The PDK used here is IHP SG13G2 with a modified .lib file: the timing, capacitance and power values were changed, while the .lef, .gds and wire RC files are unchanged. All results below are for the modified .lib, and differ from what the original PDK gives.

<file path="src/rtl/mycpu_pkg.sv">
// mycpu_pkg
// CPU-wide shared types and default sizing for the instruction path.
//   IR_WIDTH_DEF : default instruction word width (bits)
//   IR_DEPTH_DEF : default instruction queue depth (entries)
//   ins_t        : CPU-wide instruction word type
package mycpu_pkg;

   localparam int IR_WIDTH_DEF = 16;
   localparam int IR_DEPTH_DEF = 4;

   typedef logic [15:0] ins_t;

endpackage : mycpu_pkg

</file>
<file path="src/rtl/ir_ptr.sv">
// ir_ptr
// Wrap-around pointer counter for the instruction queue. DEPTH is a power of
// two, so the pointer wraps DEPTH-1 -> 0 by natural overflow.
// Ports:
//   clk   : system clock, rising edge
//   rst_n : asynchronous active-low reset, pointer -> 0
//   inc   : advance the pointer by one
//   clr   : synchronous clear to 0, wins over inc
//   ptr   : current pointer value
module ir_ptr
   import mycpu_pkg::*;
#(
   parameter int DEPTH = IR_DEPTH_DEF
) (
   input  logic                       clk,
   input  logic                       rst_n,
   input  logic                       inc,
   input  logic                       clr,
   output logic [$clog2(DEPTH)-1:0]   ptr
);

   localparam int PW = $clog2(DEPTH);

   always_ff @(posedge clk or negedge rst_n) begin
      if (!rst_n) begin
         ptr <= '0;
      end else if (clr) begin
         ptr <= '0;
      end else if (inc) begin
         ptr <= ptr + PW'(1);
      end
   end

endmodule : ir_ptr

</file>
<file path="src/rtl/ir_queue.sv">
// ir_queue
// Instruction register queue between fetch and decode. Buffers up to DEPTH
// fetched words in FIFO order and presents the oldest one to decode. When the
// queue is empty the last consumed word is held on ins_out, so the block still
// behaves like a classic single-entry IR from the decoder's point of view.
// DEPTH must be a power of two and at least 2.
// Ports:
//   clk      : system clock, rising edge
//   rst_n    : asynchronous active-low reset
//   il_in    : load strobe, push ins_in when accepted
//   ins_in   : instruction word from fetch
//   rdy_out  : a push can be accepted this cycle (combinational from adv_in)
//   adv_in   : decode consumes the head word
//   flush_in : discard all queued words; overrides il_in/adv_in
//   vld_out  : ins_out is a queued, unconsumed word
//   ins_out  : head word when vld_out, else last consumed word
//   cnt_out  : number of queued words
module ir_queue
   import mycpu_pkg::*;
#(
   parameter int WIDTH = IR_WIDTH_DEF,
   parameter int DEPTH = IR_DEPTH_DEF
) (
   input  logic                        clk,
   input  logic                        rst_n,
   input  logic                        il_in,
   input  logic [WIDTH-1:0]            ins_in,
   output logic                        rdy_out,
   input  logic                        adv_in,
   input  logic                        flush_in,
   output logic                        vld_out,
   output logic [WIDTH-1:0]            ins_out,
   output logic [$clog2(DEPTH+1)-1:0]  cnt_out
);

   localparam int PW = $clog2(DEPTH);
   localparam int CW = $clog2(DEPTH+1);

   logic [WIDTH-1:0] mem [DEPTH];
   logic [CW-1:0]    count_r;
   logic [WIDTH-1:0] last_r;
   logic [PW-1:0]    rd_ptr;
   logic [PW-1:0]    wr_ptr;

   logic not_full;
   logic not_empty;
   logic pop_ok;
   logic push_ok;
   logic pop;
   logic push;

   assign not_full  = (count_r < CW'(DEPTH));
   assign not_empty = (count_r != '0);

   // A pop in the same cycle frees the slot, so a full queue still accepts
   // a push alongside a pop. This is what gives 1-in/1-out per cycle when full.
   assign pop_ok  = adv_in & not_empty;
   assign push_ok = il_in & (not_full | pop_ok);

   // Flush wins over both; rdy_out is deliberately not gated by flush_in.
   assign pop  = pop_ok  & ~flush_in;
   assign push = push_ok & ~flush_in;

   assign rdy_out = not_full | pop_ok;
   assign vld_out = not_empty;
   assign cnt_out = count_r;
   assign ins_out = not_empty ? mem[rd_ptr] : last_r;

   ir_ptr #(.DEPTH(DEPTH)) u_rd_ptr (
      .clk   (clk),
      .rst_n (rst_n),
      .inc   (pop),
      .clr   (flush_in),
      .ptr   (rd_ptr)
   );

   ir_ptr #(.DEPTH(DEPTH)) u_wr_ptr (
      .clk   (clk),
      .rst_n (rst_n),
      .inc   (push),
      .clr   (flush_in),
      .ptr   (wr_ptr)
   );

   always_ff @(posedge clk or negedge rst_n) begin
      if (!rst_n) begin
         count_r <= '0;
      end else if (flush_in) begin
         count_r <= '0;
      end else begin
         case ({push, pop})
            2'b10:   count_r <= count_r + CW'(1);
            2'b01:   count_r <= count_r - CW'(1);
            default: count_r <= count_r;
         endcase
      end
   end

   // last_r is untouched by flush so the decoder keeps seeing the last
   // consumed word after a taken branch.
   always_ff @(posedge clk or negedge rst_n) begin
      if (!rst_n) begin
         last_r <= '0;
      end else if (pop) begin
         last_r <= mem[rd_ptr];
      end
   end

   // Storage contents are never observed while invalid, so no reset is needed.
   always_ff @(posedge clk) begin
      if (push) begin
         mem[wr_ptr] <= ins_in;
      end
   end

endmodule : ir_queue

</file>
<file path="config.mk">
export PLATFORM = ihp-sg13g2
export DESIGN_NAME = ir_queue
export DESIGN_NICKNAME = d
export VERILOG_FILES = /design/src/rtl/mycpu_pkg.sv /design/src/rtl/ir_ptr.sv /design/src/rtl/ir_queue.sv
export SDC_FILE = /design/constraint.sdc
export NUM_CORES = 1
export LEC_CHECK = 0
export BUFFER_PORTS_ARGS = -buffer_cell sg13g2_buf_2
export CAP_MARGIN = 25
export CORE_UTILIZATION = 55
export DETAILED_ROUTE_END_ITERATION = 12
export GPL_TIMING_DRIVEN = 0
export LIB_FILES = /design/modified/sg13g2_stdcell_typ_1p20V_25C.lib
export PLACE_DENSITY = 0.74
export SETUP_SLACK_MARGIN = 0.5
export SLEW_MARGIN = 25
export SYNTH_ARGS = -nofsm -noshare
export SYNTH_HDL_FRONTEND = slang
export SYNTH_SLANG_ARGS = --single-unit
</file>
<file path="constraint.sdc">
create_clock -name clk -period 1.19 [get_ports clk]
set_input_delay 0.0595 -clock clk [delete_from_list [all_inputs] [get_ports clk]]
set_output_delay 0.0595 -clock clk [all_outputs]
set_load 0.02 [all_outputs]
</file>
<file path="ihp-sg13g2_excerpts/config.mk">
# From ihp-sg13g2/config.mk (excerpt)
# A value set with ?= is a default, which the design's own settings replace.
export DONT_USE_CELLS += \
sg13g2_lgcp_1 \
sg13g2_sighold \
sg13g2_slgcp_1 \
sg13g2_dfrbp_2
export MIN_ROUTING_LAYER    ?= Metal2
export MAX_ROUTING_LAYER    ?= Metal5
</file>
<file path="ihp-sg13g2_excerpts/tech.lef">
# From ihp-sg13g2/lef/sg13g2_tech.lef (excerpt)
LAYER Metal1
  TYPE ROUTING ;
  DIRECTION HORIZONTAL ;
  PITCH 0.42 ;
  WIDTH 0.16 ;
END Metal1
LAYER Metal2
  TYPE ROUTING ;
  DIRECTION VERTICAL ;
  PITCH 0.48 ;
  WIDTH 0.20 ;
END Metal2
LAYER Metal3
  TYPE ROUTING ;
  DIRECTION HORIZONTAL ;
  PITCH 0.42 ;
  WIDTH 0.20 ;
END Metal3
LAYER Metal4
  TYPE ROUTING ;
  DIRECTION VERTICAL ;
  PITCH 0.48 ;
  WIDTH 0.20 ;
END Metal4
LAYER Metal5
  TYPE ROUTING ;
  DIRECTION HORIZONTAL ;
  PITCH 0.42 ;
  WIDTH 0.20 ;
END Metal5
# From ihp-sg13g2/lef/sg13g2_stdcell.lef (excerpt)
SITE CoreSite
  CLASS CORE ;
  SIZE 0.48 BY 3.78 ;
END CoreSite
</file>
<file path="ihp-sg13g2_excerpts/setRC.tcl">
# From ihp-sg13g2/setRC.tcl (excerpt)
# kohm/um and pF/um, for estimates until the routed wires are extracted.
set_layer_rc -layer Metal2 -resistance 2.53519E-03 -capacitance 1.69121E-04
set_layer_rc -layer Metal3 -resistance 1.54329E-03 -capacitance 1.82832E-04
set_layer_rc -layer Metal4 -resistance 6.31424E-04 -capacitance 1.66454E-04
set_layer_rc -layer Metal5 -resistance 6.84051E-04 -capacitance 8.57431E-05
set_wire_rc -signal -resistance 2.07259E-03 -capacitance 1.73072E-04
set_wire_rc -clock -resistance 2.48603E-03 -capacitance 1.44812E-04
</file>
<file path="ihp-sg13g2_excerpts/modified/cells.lib">
/* modified .lib (not the original values) */
/* Excerpt of the modified library that the flow read. Cells: for some kinds of gate, the type with
   the most total area after synthesis of the first run. Some cells of the worst setup path after
   layout of the first run are included. Delay tables are given for some arcs of that path, cut to
   the rows and columns near its slews and loads. Of an arc's conditions, only those that set its
   delay on the path are kept. The other tables are samples, cut to their first index points. Other
   cells, attributes and tables are omitted. */
/* /design/modified/sg13g2_stdcell_typ_1p20V_25C.lib (modified) */
library (sg13g2_stdcell_typ_1p20V_25C) {
  delay_model : table_lookup;
  capacitive_load_unit (1,pf);
  leakage_power_unit : "1pW";
  time_unit : "1ns";
  voltage_unit : "1V";
  nom_voltage : 1.2;
  power_lut_template (POWER_7x7ds1) {
    variable_1 : input_transition_time;
    variable_2 : total_output_net_capacitance;
  }
  lu_table_template (TIMING_DELAY_7x7ds1) {
    variable_1 : input_net_transition;
    variable_2 : total_output_net_capacitance;
  }
  power_lut_template (passive_POWER_7x1ds1) {
    variable_1 : input_transition_time;
  }
  cell (sg13g2_a21oi_1) {
    area : 9.072;
    cell_leakage_power : 40.0669;
    pin (Y) {
      direction : "output";
      function : "!((A1*A2)+B1)";
      max_capacitance : 0.3;
      timing () {
        related_pin : "A1";
        timing_sense : negative_unate;
        timing_type : combinational;
        cell_rise (TIMING_DELAY_7x7ds1) {
          index_1 ("0.0186, 0.0966");
          index_2 ("0.001, 0.0234, 0.039");
          values ( \
            "0.0328371, 0.125092, 0.188115", \
            "0.0508535, 0.147813, 0.211133" \
          );
        }
      }
    }
    pin (A1) {
      direction : "input";
      capacitance : 0.00226044;
      rise_capacitance : 0.00223944;
      fall_capacitance : 0.00228144;
    }
    pin (A2) {
      direction : "input";
      capacitance : 0.00228712;
      rise_capacitance : 0.00232187;
      fall_capacitance : 0.00225237;
    }
    pin (B1) {
      direction : "input";
      capacitance : 0.00215872;
      rise_capacitance : 0.0022116;
      fall_capacitance : 0.00210584;
    }
  }
  cell (sg13g2_buf_4) {
    area : 14.5152;
    cell_leakage_power : 151.809;
    pin (X) {
      direction : "output";
      function : "A";
      max_capacitance : 1.2;
      internal_power () {
        related_pin : "A";
        rise_power (POWER_7x7ds1) {
          index_1 ("0.0186, 0.0966");
          index_2 ("0.001, 0.0936");
          values ( \
            "0.0211674, 0.0232572", \
            "0.0208573, 0.0223147" \
          );
        }
      }
    }
    pin (A) {
      direction : "input";
      capacitance : 0.00310981;
      rise_capacitance : 0.00324173;
      fall_capacitance : 0.00297789;
    }
  }
  cell (sg13g2_buf_8) {
    area : 23.5872;
    pin (X) {
      direction : "output";
      function : "A";
      max_capacitance : 2.4;
      timing () {
        related_pin : "A";
        timing_sense : positive_unate;
        timing_type : combinational;
        cell_rise (TIMING_DELAY_7x7ds1) {
          index_1 ("0.0186, 0.0966, 0.174");
          index_2 ("0.001, 0.1872");
          values ( \
            "0.0458137, 0.105543", \
            "0.0768164, 0.13751", \
            "0.0969863, 0.15929" \
          );
        }
      }
    }
    pin (A) {
      direction : "input";
      capacitance : 0.00719526;
      rise_capacitance : 0.00731543;
      fall_capacitance : 0.00707508;
    }
  }
  cell (sg13g2_dfrbpq_1) {
    area : 48.9888;
    cell_leakage_power : 372.677;
    pin (Q) {
      direction : "output";
      function : "IQ";
      max_capacitance : 0.3;
    }
    pin (CLK) {
      direction : "input";
      capacitance : 0.00274198;
      rise_capacitance : 0.00293966;
      fall_capacitance : 0.00251136;
      internal_power () {
        rise_power (passive_POWER_7x1ds1) {
          index_1 ("0.0186, 0.0966, 0.174");
          values ( \
            "0.00905838, 0.00874161, 0.00876326" \
          );
        }
      }
    }
    pin (D) {
      direction : "input";
      capacitance : 0.00140542;
      rise_capacitance : 0.00139543;
      fall_capacitance : 0.00141542;
    }
    pin (RESET_B) {
      direction : "input";
      capacitance : 0.00503579;
      rise_capacitance : 0.00504562;
      fall_capacitance : 0.0050276;
    }
    ff (IQ,IQN) {
      clear : "RESET_B'";
      clocked_on : "CLK";
      next_state : "D";
    }
  }
  cell (sg13g2_dfrbpq_2) {
    area : 50.8032;
    pin (Q) {
      direction : "output";
      function : "IQ";
      max_capacitance : 0.6;
      timing () {
        related_pin : "CLK";
        timing_sense : non_unate;
        timing_type : rising_edge;
        cell_fall (TIMING_DELAY_7x7ds1) {
          index_1 ("0.0186, 0.0966, 0.174");
          index_2 ("0.001, 0.0468");
          values ( \
            "0.113421, 0.155835", \
            "0.138974, 0.181338", \
            "0.156188, 0.198549" \
          );
        }
      }
    }
    pin (CLK) {
      direction : "input";
      capacitance : 0.00275127;
      rise_capacitance : 0.00294928;
      fall_capacitance : 0.00252025;
    }
    pin (D) {
      direction : "input";
      capacitance : 0.00140905;
      rise_capacitance : 0.0013992;
      fall_capacitance : 0.00141891;
    }
    pin (RESET_B) {
      direction : "input";
      capacitance : 0.00507941;
      rise_capacitance : 0.00508967;
      fall_capacitance : 0.00507087;
    }
    ff (IQ,IQN) {
      clear : "RESET_B'";
      clocked_on : "CLK";
      next_state : "D";
    }
  }
  cell (sg13g2_inv_1) {
    area : 5.4432;
    cell_leakage_power : 35.9118;
    pin (Y) {
      direction : "output";
      function : "!(A)";
      max_capacitance : 0.3;
      timing () {
        related_pin : "A";
        timing_sense : negative_unate;
        timing_type : combinational;
        cell_rise (TIMING_DELAY_7x7ds1) {
          index_1 ("0.0186, 0.0966, 0.174");
          index_2 ("0.001, 0.0234");
          values ( \
            "0.010488, 0.0432974", \
            "0.020315, 0.0649633", \
            "0.0252242, 0.0821253" \
          );
        }
      }
    }
    pin (A) {
      direction : "input";
      capacitance : 0.00240866;
      rise_capacitance : 0.00245213;
      fall_capacitance : 0.0023652;
    }
  }
  cell (sg13g2_mux2_1) {
    area : 18.144;
    cell_leakage_power : 150.267;
    pin (X) {
      direction : "output";
      function : "(!S*A0)+(S*A1)";
      max_capacitance : 0.3;
      timing () {
        related_pin : "S";
        timing_sense : negative_unate;
        timing_type : combinational;
        when : "(A0 * !A1)";
        cell_fall (TIMING_DELAY_7x7ds1) {
          index_1 ("0.0186, 0.0966, 0.174");
          index_2 ("0.001, 0.0234");
          values ( \
            "0.119202, 0.176028", \
            "0.147913, 0.204677", \
            "0.166209, 0.222872" \
          );
        }
      }
      internal_power () {
        related_pin : "S";
        rise_power (POWER_7x7ds1) {
          index_1 ("0.0186, 0.0966, 0.174");
          index_2 ("0.001, 0.0234");
          values ( \
            "0.0118906, 0.0123892", \
            "0.0117709, 0.0122442", \
            "0.01173, 0.0121106" \
          );
        }
      }
    }
    pin (A0) {
      direction : "input";
      capacitance : 0.00275274;
      rise_capacitance : 0.00279478;
      fall_capacitance : 0.0027107;
    }
    pin (A1) {
      direction : "input";
      capacitance : 0.00285576;
      rise_capacitance : 0.00289763;
      fall_capacitance : 0.0028139;
    }
    pin (S) {
      direction : "input";
      capacitance : 0.00499981;
      rise_capacitance : 0.00504562;
      fall_capacitance : 0.00495399;
    }
  }
  cell (sg13g2_nand2_1) {
    area : 7.2576;
    cell_leakage_power : 29.2484;
    pin (Y) {
      direction : "output";
      function : "!(A*B)";
      max_capacitance : 0.3;
    }
    pin (A) {
      direction : "input";
      capacitance : 0.00245304;
      rise_capacitance : 0.00248849;
      fall_capacitance : 0.00241759;
    }
    pin (B) {
      direction : "input";
      capacitance : 0.0025314;
      rise_capacitance : 0.00263163;
      fall_capacitance : 0.00243117;
    }
  }
  cell (sg13g2_nand2b_2) {
    area : 14.5152;
    pin (Y) {
      direction : "output";
      function : "!(!A_N*B)";
      max_capacitance : 0.6;
      timing () {
        related_pin : "B";
        timing_sense : negative_unate;
        timing_type : combinational;
        cell_rise (TIMING_DELAY_7x7ds1) {
          index_1 ("0.0186, 0.0966, 0.174");
          index_2 ("0.001, 0.0468");
          values ( \
            "0.0168021, 0.071803", \
            "0.032093, 0.107263", \
            "0.0395307, 0.135126" \
          );
        }
      }
    }
    pin (A_N) {
      direction : "input";
      capacitance : 0.00186973;
      rise_capacitance : 0.00189728;
      fall_capacitance : 0.00184219;
    }
    pin (B) {
      direction : "input";
      capacitance : 0.00477331;
      rise_capacitance : 0.00485212;
      fall_capacitance : 0.0046945;
    }
  }
  cell (sg13g2_nor2_1) {
    area : 7.2576;
    cell_leakage_power : 52.2418;
    pin (Y) {
      direction : "output";
      function : "!(A+B)";
      max_capacitance : 0.3;
    }
    pin (A) {
      direction : "input";
      capacitance : 0.00209807;
      rise_capacitance : 0.0020784;
      fall_capacitance : 0.00211773;
    }
    pin (B) {
      direction : "input";
      capacitance : 0.00201415;
      rise_capacitance : 0.00206501;
      fall_capacitance : 0.00196328;
    }
  }
  cell (sg13g2_nor3_2) {
    area : 16.3296;
    pin (Y) {
      direction : "output";
      function : "!(A+B+C)";
      max_capacitance : 0.6;
      timing () {
        related_pin : "C";
        timing_sense : negative_unate;
        timing_type : combinational;
        cell_rise (TIMING_DELAY_7x7ds1) {
          index_1 ("0.0186, 0.0966");
          index_2 ("0.001, 0.0468");
          values ( \
            "0.0398162, 0.218032", \
            "0.0597936, 0.243242" \
          );
        }
      }
    }
    pin (A) {
      direction : "input";
      capacitance : 0.00397419;
      rise_capacitance : 0.0039288;
      fall_capacitance : 0.00401957;
    }
    pin (B) {
      direction : "input";
      capacitance : 0.00396874;
      rise_capacitance : 0.0039676;
      fall_capacitance : 0.00396987;
    }
    pin (C) {
      direction : "input";
      capacitance : 0.00384458;
      rise_capacitance : 0.00396277;
      fall_capacitance : 0.00372637;
    }
  }
  cell (sg13g2_o21ai_1) {
    area : 9.072;
    cell_leakage_power : 45.5904;
    pin (Y) {
      direction : "output";
      function : "!((A1+A2)*B1)";
      max_capacitance : 0.3;
      timing () {
        related_pin : "A1";
        timing_sense : negative_unate;
        timing_type : combinational;
        cell_rise (TIMING_DELAY_7x7ds1) {
          index_1 ("0.0186, 0.0966, 0.174");
          index_2 ("0.001, 0.0234, 0.039");
          values ( \
            "0.035426, 0.118522, 0.175422", \
            "0.0505346, 0.135697, 0.192746", \
            "0.0603585, 0.150395, 0.207653" \
          );
        }
      }
    }
    pin (A1) {
      direction : "input";
      capacitance : 0.00289953;
      rise_capacitance : 0.00297919;
      fall_capacitance : 0.00281987;
    }
    pin (A2) {
      direction : "input";
      capacitance : 0.00287292;
      rise_capacitance : 0.00303368;
      fall_capacitance : 0.00271215;
    }
    pin (B1) {
      direction : "input";
      capacitance : 0.00276028;
      rise_capacitance : 0.00283767;
      fall_capacitance : 0.00268289;
    }
  }
  cell (sg13g2_or3_1) {
    area : 12.7008;
    cell_leakage_power : 59.7423;
    pin (X) {
      direction : "output";
      function : "(A+B+C)";
      max_capacitance : 0.3;
      timing () {
        related_pin : "A";
        timing_sense : positive_unate;
        timing_type : combinational;
        cell_rise (TIMING_DELAY_7x7ds1) {
          index_1 ("0.0186, 0.0966");
          index_2 ("0.001, 0.0234");
          values ( \
            "0.0380883, 0.0779962", \
            "0.0622108, 0.102351" \
          );
        }
      }
    }
    pin (A) {
      direction : "input";
      capacitance : 0.00204944;
      rise_capacitance : 0.0020578;
      fall_capacitance : 0.00204109;
    }
    pin (B) {
      direction : "input";
      capacitance : 0.00199683;
      rise_capacitance : 0.00202586;
      fall_capacitance : 0.0019678;
    }
    pin (C) {
      direction : "input";
      capacitance : 0.00189843;
      rise_capacitance : 0.00197452;
      fall_capacitance : 0.00182236;
    }
  }
  cell (sg13g2_tiehi) {
    area : 7.2576;
    cell_leakage_power : 20.9038;
    pin (L_HI) {
      direction : "output";
      function : "1";
    }
  }
  cell (sg13g2_xnor2_1) {
    area : 14.5152;
    cell_leakage_power : 87.6452;
    pin (Y) {
      direction : "output";
      function : "!(A^B)";
      max_capacitance : 0.3;
      timing () {
        related_pin : "A";
        timing_sense : non_unate;
        timing_type : combinational;
        cell_rise (TIMING_DELAY_7x7ds1) {
          index_1 ("0.0186, 0.0966, 0.174");
          index_2 ("0.001, 0.0234");
          values ( \
            "0.0451488, 0.154724", \
            "0.0680084, 0.181424", \
            "0.0822092, 0.204485" \
          );
        }
      }
    }
    pin (A) {
      direction : "input";
      capacitance : 0.00539692;
      rise_capacitance : 0.00542878;
      fall_capacitance : 0.00536506;
    }
    pin (B) {
      direction : "input";
      capacitance : 0.00488478;
      rise_capacitance : 0.00490523;
      fall_capacitance : 0.00486433;
    }
  }
}
</file>
The following results are with the modified .lib, not the original.
**Cells and area after synthesis of the first run, for the excerpt's cell types**

Instances and area:

| library cell | number | area (um2) |
|---|---|---|
| dfrbpq_1 | 87 | 4262.0 |
| mux2_1 | 96 | 1741.8 |
| buf_4 | 9 | 130.6 |
| buf_8 | 4 | 94.3 |
| nor2_1 | 7 | 50.8 |
| a21oi_1 | 4 | 36.3 |
| nand2_1 | 5 | 36.3 |
| xnor2_1 | 2 | 29.0 |
| inv_1 | 4 | 21.8 |
| o21ai_1 | 2 | 18.1 |
| nand2b_2 | 1 | 14.5 |
| or3_1 | 1 | 12.7 |
| tiehi | 1 | 7.3 |
| types not in the excerpt (10) | 35 | 807.4 |
| total | 258 | 7263.0 |

**Worst setup path after layout of the first run, arc by arc**

Loads are pin plus wire capacitance. Wire resistance can move a delay away from a plain table lookup.

- Path kind: reg2reg
- Clock arrival at the launching flip-flop: 0.2540 ns

Arcs:

| library cell | timing arc | edge in and out | input wire delay (ns) | input transition (ns) | output load (pF) | arc delay (ns) | arrival at the output (ns) |
|---|---|---|---|---|---|---|---|
| dfrbpq_2 | CLK to Q | rise to fall | 0.0000 | 0.0273 | 0.0188 | 0.1326 | 0.3866 |
| buf_8 | A to X | fall to fall | 0.0002 | 0.0282 | 0.0179 | 0.0603 | 0.4471 |
| nand2b_2 | B to Y | fall to rise | 0.0003 | 0.0184 | 0.0136 | 0.0318 | 0.4793 |
| nand3b_1 | B to Y | rise to fall | 0.0002 | 0.0373 | 0.0134 | 0.1148 | 0.5943 |
| buf_1 | A to X | fall to fall | 0.0002 | 0.1100 | 0.0113 | 0.0942 | 0.6887 |
| buf_2 | A to X | fall to fall | 0.0003 | 0.0373 | 0.0134 | 0.0709 | 0.7599 |
| buf_2 | A to X | fall to fall | 0.0002 | 0.0272 | 0.0111 | 0.0644 | 0.8245 |
| nor3_2 | C to Y | fall to rise | 0.0002 | 0.0242 | 0.0116 | 0.0823 | 0.9070 |
| buf_8 | A to X | rise to rise | 0.0001 | 0.0908 | 0.0373 | 0.0862 | 0.9932 |
| buf_16 | A to X | rise to rise | 0.0004 | 0.0278 | 0.0438 | 0.0562 | 1.0498 |
| buf_16 | A to X | rise to rise | 0.0011 | 0.0203 | 0.0742 | 0.0581 | 1.1090 |
| mux2_1 | S to X | rise to fall | 0.0005 | 0.0256 | 0.0081 | 0.1397 | 1.2492 |

- Arrival: 1.2493 ns
- Required time: 1.3597 ns
- Setup slack: 0.1104 ns

The following results are with the modified .lib, not the original.
==> results.md, run 1 <==
| Parameter | Reported | Unit |
|:---|:---|:---|
| Die Outline Area | 22,500 | um^2 |
| Count of synthesis-stage warnings from yosys | 1 | - |
| Reg-to-reg slack, setup | 110 | ps |
| Worst skew pair latency | 250 | ps |
| Via count of the first global-routing pass | 3,025 | - |
| Vias after detailed routing | 2,976 | - |
| Remaining design rule violation count | 0 | - |
| Final cell utilization of the core | 85.1 | % |
| Final setup violation count | 0 | - |
| Internal power contribution | 7.61 | mW |
| Depth of the most critical reg-to-reg path | 11 | - |
| Count of port buffers added during placement | 41 | - |
| Startpoint of the most critical register-to-register path | cnt_out[2] | - |
| Layout Skew | 5.01 | ps |
| Critical path endpoint | mem[3][12] | - |
| Required time of the critical path | 1360 | ps |
| Area grow syn2layout | 51.8 | % |
| Endpoint of the most critical register-to-register path | mem[3][12] | - |
| Net switching power of the design | 1.90 | mW |
| Number of register bits inferred by synthesis | 87 | - |
| Final worst hold slack | 46.6 | ps |
| Number of distinct library cell variants in the gate-level netlist after synthesis | 23 | - |
| Clock tree from TritonCTS | built | - |
| Clock Tree Root | sg13g2_buf_4 | - |
| Total wirelength of the detailed-routed design | 16.3 | mm |
| Cts bufs inserted | 17 | - |
| Max-fanout violation count | 1 | - |
| Number of diodes | 0 | - |
| Initial Utilization | 56.1 | % |
| Final weighted congestion in routability-driven placement | 0.464 | - |
| Average routed wire per standard cell | 33.3 | um |
| Share of cells above drive strength 1 | 29.0 | % |
| Post-route total power | 9.51 | mW |
| Kind of path behind the tightest hold check | primary input to asynchronous set/reset pin | - |
| Die Width | 150 | um |
| Mapped Area | 7260 | um^2 |
| Result of the run | finished, violations left | - |
| Achievable Freq | 0.926 | GHz |
| DRT iter0 DRCs | 184 | - |
| Start point of the critical path | cnt_out[2] | - |
| Post-detailed-route via-to-cell ratio | 6.07 | - |
| First-pass GRT wire length | 22.3 | mm |
| Switching share of power | 20.0 | % |
| PwrDens | 862 | nW/um^2 |
| Actual slew at the worst max-slew pin | 246 | ps |
| Remaining global-route overflow | 0 | - |
| Number of nets in the final layout | 504 | - |
| Sinks on Clock Net | 87 | - |
| Count of pins on the block boundary | 42 | - |
| Sequential Power Share | 48.6 | % |
| Max-slew headroom at the worst pin | 90.2 | % |
| Clock Tree Buf Depth | 2 | - |
| Sequential element share of the synthesized area | 58.7 | % |
| Post-DP HPWL | 8.39 | mm |
| Average cell area after synthesis | 28.2 | um^2 |
| Cell Rows | 30 | - |
| Router iterations before antenna repair | 5 | - |
| Setup crit start kind | flop | - |
| Clock transition time at the flip-flop clock pins of the worst setup and hold paths | 30 | ps |
| Gate count after technology mapping | 258 | - |
| Maximum number of pins on one net before global-route repair | 17 | - |
| Combinational share of power | 27.6 | % |
| Final hold violation count | 0 | - |
| Type of destination of the critical path | flop | - |
| Floorplan die height | 150 | um |
| Post-detailed-route count of antenna-violating nets | 0 | - |
| Failing checks | fanout limit | - |
| Data arrival time of the worst path | 1250 | ps |
| Final slew viol count | 0 | - |
| Critical path type | flop to flop | - |
| Maximum fanout count along the critical path | 8 | - |
| Tap cell count | 0 | - |
| Ratio of final minimum period to clock period | 90.7 | % |
| Leak pwr | 127 | nW |
| Worst ir drop on vdd | 7.02 | mV |
| Final period demand of the worst path | 1080 | ps |
| Share of total power in the clock network | 23.8 | % |
| RSZ-0062 raised after global routing | true | - |
| Global Route Usage Sum | 9.35 | % |
| Maximum capacitance violations | 0 | - |
| Initial antenna violation count | 0 | - |
| Max H-tree Level | 4 | - |
| Floorplan Core Area | 13,000 | um^2 |
[flip-flops by register name (all words and copies together) (netlist names)]
register      count
mem              64
last_r           16
cnt_out           3
u_wr_ptr.ptr      2
u_rd_ptr.ptr      2
[cells in the mapped netlist]
| cell | n | area [um^2] |
|---|---|---|
| sg13g2_a21oi_1 | 4 | 36.3 |
| sg13g2_a221oi_1 | 2 | 29.0 |
| sg13g2_buf_1 | 2 | 14.5 |
| sg13g2_buf_2 | 1 | 9.07 |
| sg13g2_buf_4 | 9 | 131 |
| sg13g2_buf_8 | 4 | 94.3 |
| sg13g2_dfrbpq_1 | 87 | 4260 |
| sg13g2_inv_1 | 4 | 21.8 |
| sg13g2_mux2_1 | 96 | 1740 |
| sg13g2_mux4_1 | 16 | 610 |
| sg13g2_nand2_1 | 5 | 36.3 |
| sg13g2_nand2b_1 | 2 | 18.1 |
| sg13g2_nand2b_2 | 1 | 14.5 |
| sg13g2_nand3_1 | 3 | 27.2 |
| sg13g2_nand3b_1 | 2 | 25.4 |
| sg13g2_nor2_1 | 7 | 50.8 |
| sg13g2_nor2b_1 | 1 | 9.07 |
| sg13g2_nor3_1 | 4 | 36.3 |
| sg13g2_o21ai_1 | 2 | 18.1 |
| sg13g2_or3_1 | 1 | 12.7 |
| sg13g2_tiehi | 1 | 7.26 |
| sg13g2_xnor2_1 | 2 | 29.0 |
| sg13g2_xor2_1 | 2 | 29.0 |
[routing by layer]
| metal | global-route usage (%) | vias up | wire length, um |
|---|---|---|---|
| Metal3 | 14.4 | 99 | 6630 |
| Metal1 | - | 1429 | - |
| Metal5 | 0 | - | 19 |
| Metal2 | 23.8 | 1444 | 8990 |
| Metal4 | 0.227 | 4 | 666 |
[through the flow]
step	cells	area, um^2	TNS [ps]	setup WS (ps)
global route	490	11000	0	44.2
floorplan	321	7830	0	431
detailed placement	377	8310	-2860	-234
CTS	470	10300	0	132
finish	490	11000	0	110
global placement	362	8200	0	346
[worst min-delay path by stage]
| stage | start | endpoint | slack, ps | cells past startpoint |
|---|---|---|---|---|
| after floorplan | flush_in | cnt_out[2] | 100 | 1 |
| after global placement | flush_in | cnt_out[2] | 200 | 2 |
| after detailed placement | cnt_out[0] | cnt_out[0] | 210 | 1 |
| after CTS | il_in | u_wr_ptr.ptr[1] | 2 | 4 |
| after global routing | rst_n | last_r[9] | 30 | 2 |
| final | rst_n | last_r[9] | 50 | 2 |
[cells in the final DEF (no fill, tap or decap), types with 10 or more instances in the layout]
cell / Yosys / layout
sg13g2_mux4_1: 16 / 16
sg13g2_buf_2: 1 / 40
sg13g2_dfrbpq_1: 87 / 84
sg13g2_buf_8: 4 / 53
sg13g2_buf_16: 0 / 26
sg13g2_tiehi: 1 / 64
sg13g2_buf_1: 2 / 38
sg13g2_dlygate4sd3_1: 0 / 18
sg13g2_buf_4: 9 / 10
sg13g2_mux2_1: 96 / 95
[critical path, stage by stage (launching register included)]
cell and delay (ps):
sg13g2_dfrbpq_2 130, sg13g2_buf_8 60, sg13g2_nand2b_2 30, sg13g2_nand3b_1 110, sg13g2_buf_1 90, sg13g2_buf_2 70
sg13g2_buf_2 60, sg13g2_nor3_2 80, sg13g2_buf_8 90, sg13g2_buf_16 60, sg13g2_buf_16 60, sg13g2_mux2_1 140
[layout make-up]
type	instances	area [um^2]
Buffer	16	530
Clock buffer	26	523
Fill cell	355	1930
Inverter	4	21.8
Multi-Input combinational cell	150	2770
Sequential cell	87	4270
Tie cell	64	464
Timing Repair Buffer	143	2450
[power groups by stage]
stage	clock, mW	sequential (mW)	combinational (mW)
after global routing	2.39	4.68	2.77
after CTS	2.26	4.58	2.33
final	2.26	4.62	2.62
after floorplan	0	4.49	1.42
after global placement	0	4.59	1.79
after detailed placement	0	4.61	1.84
[repair_timing]
action	4_1_cts	5_1_grt
hold buffers	18	0
endpoints found under the setup margin	98	106
resized for setup	84	55
hold endpoints to repair	66	0
pin swaps	3	8
setup buffers	49	20
[cells by family after synthesis]
| family | Yosys count | synth area share, % |
|---|---|---|
| other | 1 | 0.0999 |
| muxes | 112 | 32.4 |
| buffers and inverters | 20 | 3.72 |
| xor gates and xnor gates | 4 | 0.799 |
| AOI/OAI and AO/OA | 8 | 1.15 |
| DFF | 87 | 58.7 |
| and+or+nand+nor | 26 | 3.17 |
Power figures use the tool's default switching activity.
==> run 2, diff against run 1 <==
- clock period: 1.19 -> 1.17 ns (I/O delays scaled with it)
The following results are with the modified .lib, not the original.
==> run 2 against run 1 <==
  * Final cell count unchanged
  * Fmax unchanged
  * Sequential share of layout area unchanged
  * Critical endpoint unchanged
  * The run still ends with fanout limit unresolved
==> results.md, run 2 (same netlist as run 1, synthesis figures left out) <==
| Parameter | Reported | Unit | Change |
|:---|:---|:---|:---|
| Slowest stage delay, CP | 140 | ps | about the same |
| Remaining design rule violation count | 0 | - | unchanged |
| Actual slew at the worst max-slew pin | 246 | ps | unchanged |
| Final slew viol count | 0 | - | unchanged |
| Post-DP HPWL | 8.39 | mm | unchanged |
| Floorplan Core Area | 13,000 | um^2 | unchanged |
| Combined buffer and inverter count along the critical path | 7 | - | unchanged |
| Final hold violation count | 0 | - | unchanged |
| Clock transition time at the flip-flop clock pins of the worst setup and hold paths | 30 | ps | about the same |
| Worst ir drop on vdd | 7.14 | mV | +1.7% |
| Vias after detailed routing | 2,976 | - | unchanged |
| Achievable Freq | 0.926 | GHz | unchanged |
| Remaining global-route overflow | 0 | - | unchanged |
| Die Width | 150 | um | unchanged |
| Post-detailed-route via-to-cell ratio | 6.07 | - | unchanged |
| Layout Skew | 5.01 | ps | unchanged |
| Share of cells above drive strength 1 | 29.0 | % | unchanged |
| Metal3 wirelength from detailed routing | 6.63 | mm | unchanged |
| Area grow syn2layout | 51.8 | % | unchanged |
| Clock Tree Root | sg13g2_buf_4 | - |  |
| Count of pins on the block boundary | 42 | - | unchanged |
| Min setup slack post-route | 90.4 | ps | -20.0 ps |
| Ratio of final minimum period to clock period | 92.3 | % | +1.6 points |
| Most common cell after layout, fill and taps aside | sg13g2_mux2_1 | - |  |
| Initial antenna violation count | 0 | - | unchanged |
| PwrDens | 877 | nW/um^2 | +1.7% |
| Cts bufs inserted | 17 | - | unchanged |
| Sinks on Clock Net | 87 | - | unchanged |
| Max H-tree Level | 4 | - | unchanged |
| Kind of cell adding the most delay to the critical path | buffers and inverters | - |  |
| Number of diodes | 0 | - | unchanged |
| Cell Chain, Critical Path | buf_8 -> nand2b_2 -> nand3b_1 -> buf_1 -> buf_2 -> buf_2 -> nor3_2 -> buf_8 -> buf_16 -> buf_16 -> mux2_1 | - |  |
| Cell Rows | 30 | - | unchanged |
| Worst skew pair latency | 250 | ps | about the same |
| Via count of the first global-routing pass | 3,025 | - | unchanged |
| Floorplan die height | 150 | um | unchanged |
| Final weighted congestion in routability-driven placement | 0.464 | - | unchanged |
| Final period demand of the worst path | 1080 | ps | +0.000200 ps |
| Metal2 Wirelength | 8.99 | mm | unchanged |
| Setup crit start kind | flop | - |  |
| Average routed wire per standard cell | 33.3 | um | unchanged |
| RSZ-0062 raised after global routing | true | - |  |
| Largest register by flop count | mem | - |  |
| Post-detailed-route count of antenna-violating nets | 0 | - | unchanged |
| DRT iter0 DRCs | 184 | - | unchanged |
| Type of destination of the critical path | flop | - |  |
| Maximum capacitance violations | 0 | - | unchanged |
| Slowest CP cell | sg13g2_mux2_1 | - |  |
| Final setup violation count | 0 | - | unchanged |
| Routed Metal4 length | 666 | um | unchanged |
| Initial Utilization | 56.1 | % | unchanged |
| Data arrival time of the worst path | 1250 | ps | about the same |
| Maximum fanout count along the critical path | 8 | - | unchanged |
| First-pass GRT wire length | 22.3 | mm | unchanged |
| Max-fanout violation count | 1 | - | unchanged |
| Die Outline Area | 22,500 | um^2 | unchanged |
| Result of the run | finished, violations left | - |  |
| Count of port buffers added during placement | 41 | - | unchanged |
| Number of nets in the final layout | 504 | - | unchanged |
| Router iterations before antenna repair | 5 | - | unchanged |
| Leak pwr | 127 | nW | unchanged |
| Failing checks | fanout limit | - |  |
| Clock Tree Buf Depth | 2 | - | unchanged |
| Kind of path behind the tightest hold check | primary input to asynchronous set/reset pin | - |  |
| Highest-count cells in the layout ignoring fill and taps | sg13g2_mux2_1, sg13g2_dfrbpq_1, sg13g2_tiehi | - |  |
| Tap cell count | 0 | - | unchanged |
| Largest register FFs | 64 | - | unchanged |
| Maximum number of pins on one net before global-route repair | 17 | - | unchanged |
| Required time of the critical path | 1340 | ps | -20 ps |
| Global Route Usage Sum | 9.35 | % | unchanged |
| Final TNS setup | 0 | ps | unchanged |
| Clock tree from TritonCTS | built | - |  |
| Max-slew headroom at the worst pin | 90.2 | % | unchanged |
| Critical path type | flop to flop | - |  |
| Worst slack, placed | -253 | ps | -19.0 ps |
| Total wirelength of the detailed-routed design | 16.3 | mm | unchanged |
## run 2: per-stage QoR
step	total power, mW	util (%)	instances	cell area (um^2)	hold slack [ps]
6_report	9.67	85.1	490	11000	45.6
5_1_grt	10.0	85.1	490	11000	32.5
4_1_cts	9.33	79.7	470	10300	1.26
3_5_place_dp	6.56	64.2	377	8310	211
3_3_place_gp	6.49	63.3	362	8200	195
2_1_floorplan	6.01	-	321	7830	94.0
## run 2: worst register-to-register path, stage by stage, from the launching register on
cell and delay, ps:
sg13g2_dfrbpq_2 130, sg13g2_buf_8 60, sg13g2_nand2b_2 30, sg13g2_nand3b_1 120, sg13g2_buf_1 90, sg13g2_buf_2 70
sg13g2_buf_2 60, sg13g2_nor3_2 80, sg13g2_buf_8 90, sg13g2_buf_16 60, sg13g2_buf_16 60, sg13g2_mux2_1 140
## run 2: cell type report
| class | count | area, um^2 |
|---|---|---|
| Buffer | 16 | 530 |
| Clock buffer | 26 | 523 |
| Fill cell | 355 | 1930 |
| Inverter | 4 | 21.8 |
| Multi-Input combinational cell | 150 | 2770 |
| Sequential cell | 87 | 4270 |
| Tie cell | 64 | 464 |
| Timing Repair Buffer | 143 | 2450 |
## run 2: timing repair
action,CTS,global route
hold endpoints to repair,66,0
pin swaps,3,8
endpoints found under the setup margin,98,106
setup buffers,49,20
gates cloned,0,0
hold buffers,18,0
resized for setup,84,55
## run 2: worst paths after layout
check,cells past startpoint,start,slack (ps),end
min,2,rst_n,50,last_r[9]
min in group clk,4,il_in,60,u_wr_ptr.ptr[1]
max,11,cnt_out[2],90,mem[3][12]
max reg2reg,11,cnt_out[2],90,mem[3][12]
max in group asynchronous,3,rst_n,840,last_r[11]
min reg2reg,1,last_r[4],230,last_r[4]
## run 2: layer usage
| metal | global-route usage, % | part of all wire (%) |
|---|---|---|
| Metal5 | 0 | 0.12 |
| Metal3 | 14.4 | 41 |
| Metal4 | 0.227 | 4.1 |
| Metal2 | 23.8 | 55 |
## run 2: power breakdown
part	switching (mW)	internal [mW]
Clock	0.769	1.53
Combinational	0.810	1.86
Sequential	0.351	4.35
Total	1.93	7.74
==> run 3, diff against run 2 <==
- CTS_BUF_LIST: not set -> sg13g2_buf_8
The following results are with the modified .lib, not the original.
==> run 3 against run 2 <==
  * The flow still finishes with violations (fanout limit)
  * Via count down 5.7%
  * Cell area shrank 4.3%
  * Die area unchanged
  * Highest routed layer is now Metal4
==> results.md, run 3 (same netlist as run 1, synthesis figures left out) <==
| Parameter | Reported | Unit | Change |
|:---|:---|:---|:---|
| Vias after detailed routing | 2,805 | - | -5.7% |
| Number of buffers inserted for hold repair after clock tree synthesis | 0 | - | -18 |
| Post-DP HPWL | 8.39 | mm | unchanged |
| Max-slew headroom at the worst pin | 90.7 | % | +0.57 points |
| Fill cell total of the finished layout | 398 | - | +12% |
| Clock Tree Buf Depth | 2 | - | unchanged |
| Failing checks | fanout limit | - |  |
| Metal3 Resource Use GR | 13.9 | % | -0.54 points |
| Die Width | 150 | um | unchanged |
| Result of the run | finished, violations left | - |  |
| Data arrival time of the worst path | 950 | ps | -300 ps |
| Max-fanout violation count | 1 | - | unchanged |
| Post-detailed-route via-to-cell ratio | 5.91 | - | -2.8% |
| Worst slack, placed | -253 | ps | unchanged |
| Leak pwr | 131 | nW | +3.2% |
| Remaining design rule violation count | 0 | - | unchanged |
| Share of cells above drive strength 1 | 27.2 | % | -1.8 points |
| Maximum number of pins on one net before global-route repair | 17 | - | unchanged |
| Sinks on Clock Net | 87 | - | unchanged |
| Most common cell after layout, fill and taps aside | sg13g2_mux2_1 | - |  |
| Final Instance Area | 10,600 | um^2 | -4.3% |
| Clock transition time at the flip-flop clock pins of the worst setup and hold paths | 20 | ps | about the same |
| Actual slew at the worst max-slew pin | 232 | ps | -14.3 ps |
| Final slew viol count | 0 | - | unchanged |
| Largest register FFs | 64 | - | unchanged |
| Initial Utilization | 56.1 | % | unchanged |
| PwrDens | 882 | nW/um^2 | +0.56% |
| Required time of the critical path | 1110 | ps | -230 ps |
| Area grow syn2layout | 45.3 | % |  |
| Ratio of final minimum period to clock period | 86.2 | % | -6.1 points |
| Router iterations before antenna repair | 4 | - | -1 |
| Clock Tree Root | sg13g2_buf_8 | - |  |
| Via count of the first global-routing pass | 2,975 | - | -1.7% |
| Global-route layer with the greatest usage | Metal2 | - |  |
| Final weighted congestion in routability-driven placement | 0.464 | - | unchanged |
| Count of pins on the block boundary | 42 | - | unchanged |
| Number of diodes | 0 | - | unchanged |
| Global Route Usage Sum | 8.86 | % | -0.49 points |
| Number of nets in the final layout | 489 | - | -3.0% |
| Cell Rows | 30 | - | unchanged |
| Clock tree from TritonCTS | built | - |  |
| Final setup violation count | 0 | - | unchanged |
| Tap cell count | 0 | - | unchanged |
| Cts bufs inserted | 17 | - | unchanged |
| DRT iter0 DRCs | 188 | - | +2.2% |
| Critical path type | flop to primary output | - |  |
| Final cell utilization of the core | 81.5 | % | -3.7 points |
| Type of destination of the critical path | primary output | - |  |
| Final period demand of the worst path | 1010 | ps | -71.3 ps |
| Setup crit start kind | flop | - |  |
| Maximum fanout count along the critical path | 5 | - | -3 |
| Max H-tree Level | 4 | - | unchanged |
| Final worst hold slack | 50.9 | ps | +5.36 ps |
| Achievable Freq | 0.992 | GHz | +7.1% |
| Floorplan Core Area | 13,000 | um^2 | unchanged |
| Count of port buffers added during placement | 41 | - | unchanged |
| Initial antenna violation count | 0 | - | unchanged |
| First-pass GRT wire length | 21.3 | mm | -4.5% |
| Largest register by flop count | mem | - |  |
| Average routed wire per standard cell | 31.1 | um | -6.5% |
| Final TNS setup | 0 | ps | unchanged |
| Metal2 Usage GRT | 22.4 | % | -1.4 points |
| Highest-count cells in the layout ignoring fill and taps | sg13g2_mux2_1, sg13g2_dfrbpq_1, sg13g2_tiehi | - |  |
| Worst skew pair latency | 170 | ps | -80 ps |
| Maximum capacitance violations | 0 | - | unchanged |
| Cell area after placement | 8310 | um^2 | unchanged |
| Worst ir drop on vdd | 9.97 | mV | +40% |
| GR Util Metal4 | 0.103 | % | -0.12 points |
| Total wirelength of the detailed-routed design | 14.8 | mm | -9.4% |
| RSZ-0062 raised after global routing | true | - |  |
| Post-detailed-route count of antenna-violating nets | 0 | - | unchanged |
| Layout Skew | 4.01 | ps | -1.00 ps |
| Die Outline Area | 22,500 | um^2 | unchanged |
| Remaining global-route overflow | 0 | - | unchanged |
| Min setup slack post-route | 162 | ps | +71.3 ps |
| Floorplan die height | 150 | um | unchanged |
| Kind of path behind the tightest hold check | primary input to flop | - |  |
| Final hold violation count | 0 | - | unchanged |
-- run 3: cell count changes in the layout (fill, tap and decap cells not counted) --
cell,previous run,this run
sg13g2_buf_16,26,23
sg13g2_inv_1,4,13
sg13g2_nor2_1,4,3
sg13g2_buf_2,40,39
sg13g2_buf_4,10,0
sg13g2_dlygate4sd3_1,18,0
sg13g2_nor2_2,3,4
sg13g2_buf_1,38,46
-- run 3: worst max-delay path, cell delays in order, from the launching register on --
cell and delay [ps]:
sg13g2_dfrbpq_1 130, sg13g2_buf_8 60, sg13g2_buf_16 50, sg13g2_buf_1 80, sg13g2_buf_16 70, sg13g2_mux4_1 200
sg13g2_mux2_1 110, sg13g2_buf_8 70
-- run 3: power breakdown --
part	internal, mW	switching [mW]
clock network	1.28	0.747
registers	4.35	0.329
logic	1.85	0.757
-- run 3: worst paths after layout --
kind | startpoint | end | slack [ps] | depth (start not counted)
max reg2reg | cnt_out[2] | mem[3][8] | 210 | 10
min reg2reg | mem[2][7] | mem[2][7] | 230 | 1
max | u_rd_ptr.ptr[0] | ins_out[6] | 160 | 7
max in group asynchronous | rst_n | last_r[2] | 790 | 3
min | il_in | cnt_out[0] | 50 | 3
min in group asynchronous | rst_n | last_r[9] | 110 | 2
-- run 3: layout make-up --
type	instances	area (um^2)	area share (%)
Clock inverter	9	49.0	0.464
Tie cell	64	464	4.40
Buffer	16	530	5.02
Timing Repair Buffer	128	2050	19.4
Inverter	4	21.8	0.206
Clock buffer	17	401	3.80
Multi-Input combinational cell	150	2770	26.2
Sequential cell	87	4270	40.4
-- run 3: per-stage QoR --
step	power (mW)	cells
after floorplan	6.01	321
after global placement	6.49	362
after detailed placement	6.56	377
after CTS	9.02	454
after global routing	9.68	475
final	9.31	475
-- run 3: repair_timing --
| item | CTS | global route |
|---|---|---|
| pin swaps | 2 | 6 |
| setup endpoints to repair | 98 | 102 |
| gates resized for setup | 81 | 49 |
| setup buffers | 51 | 21 |
| endpoints found under the hold margin | 0 | 0 |
-- run 3: metal layers --
metal / wire [um] / vias up
Metal1: - / 1402
Metal5: 0 / -
Metal2: 7940 / 1340
Metal3: 6380 / 63
Metal4: 456 / 0
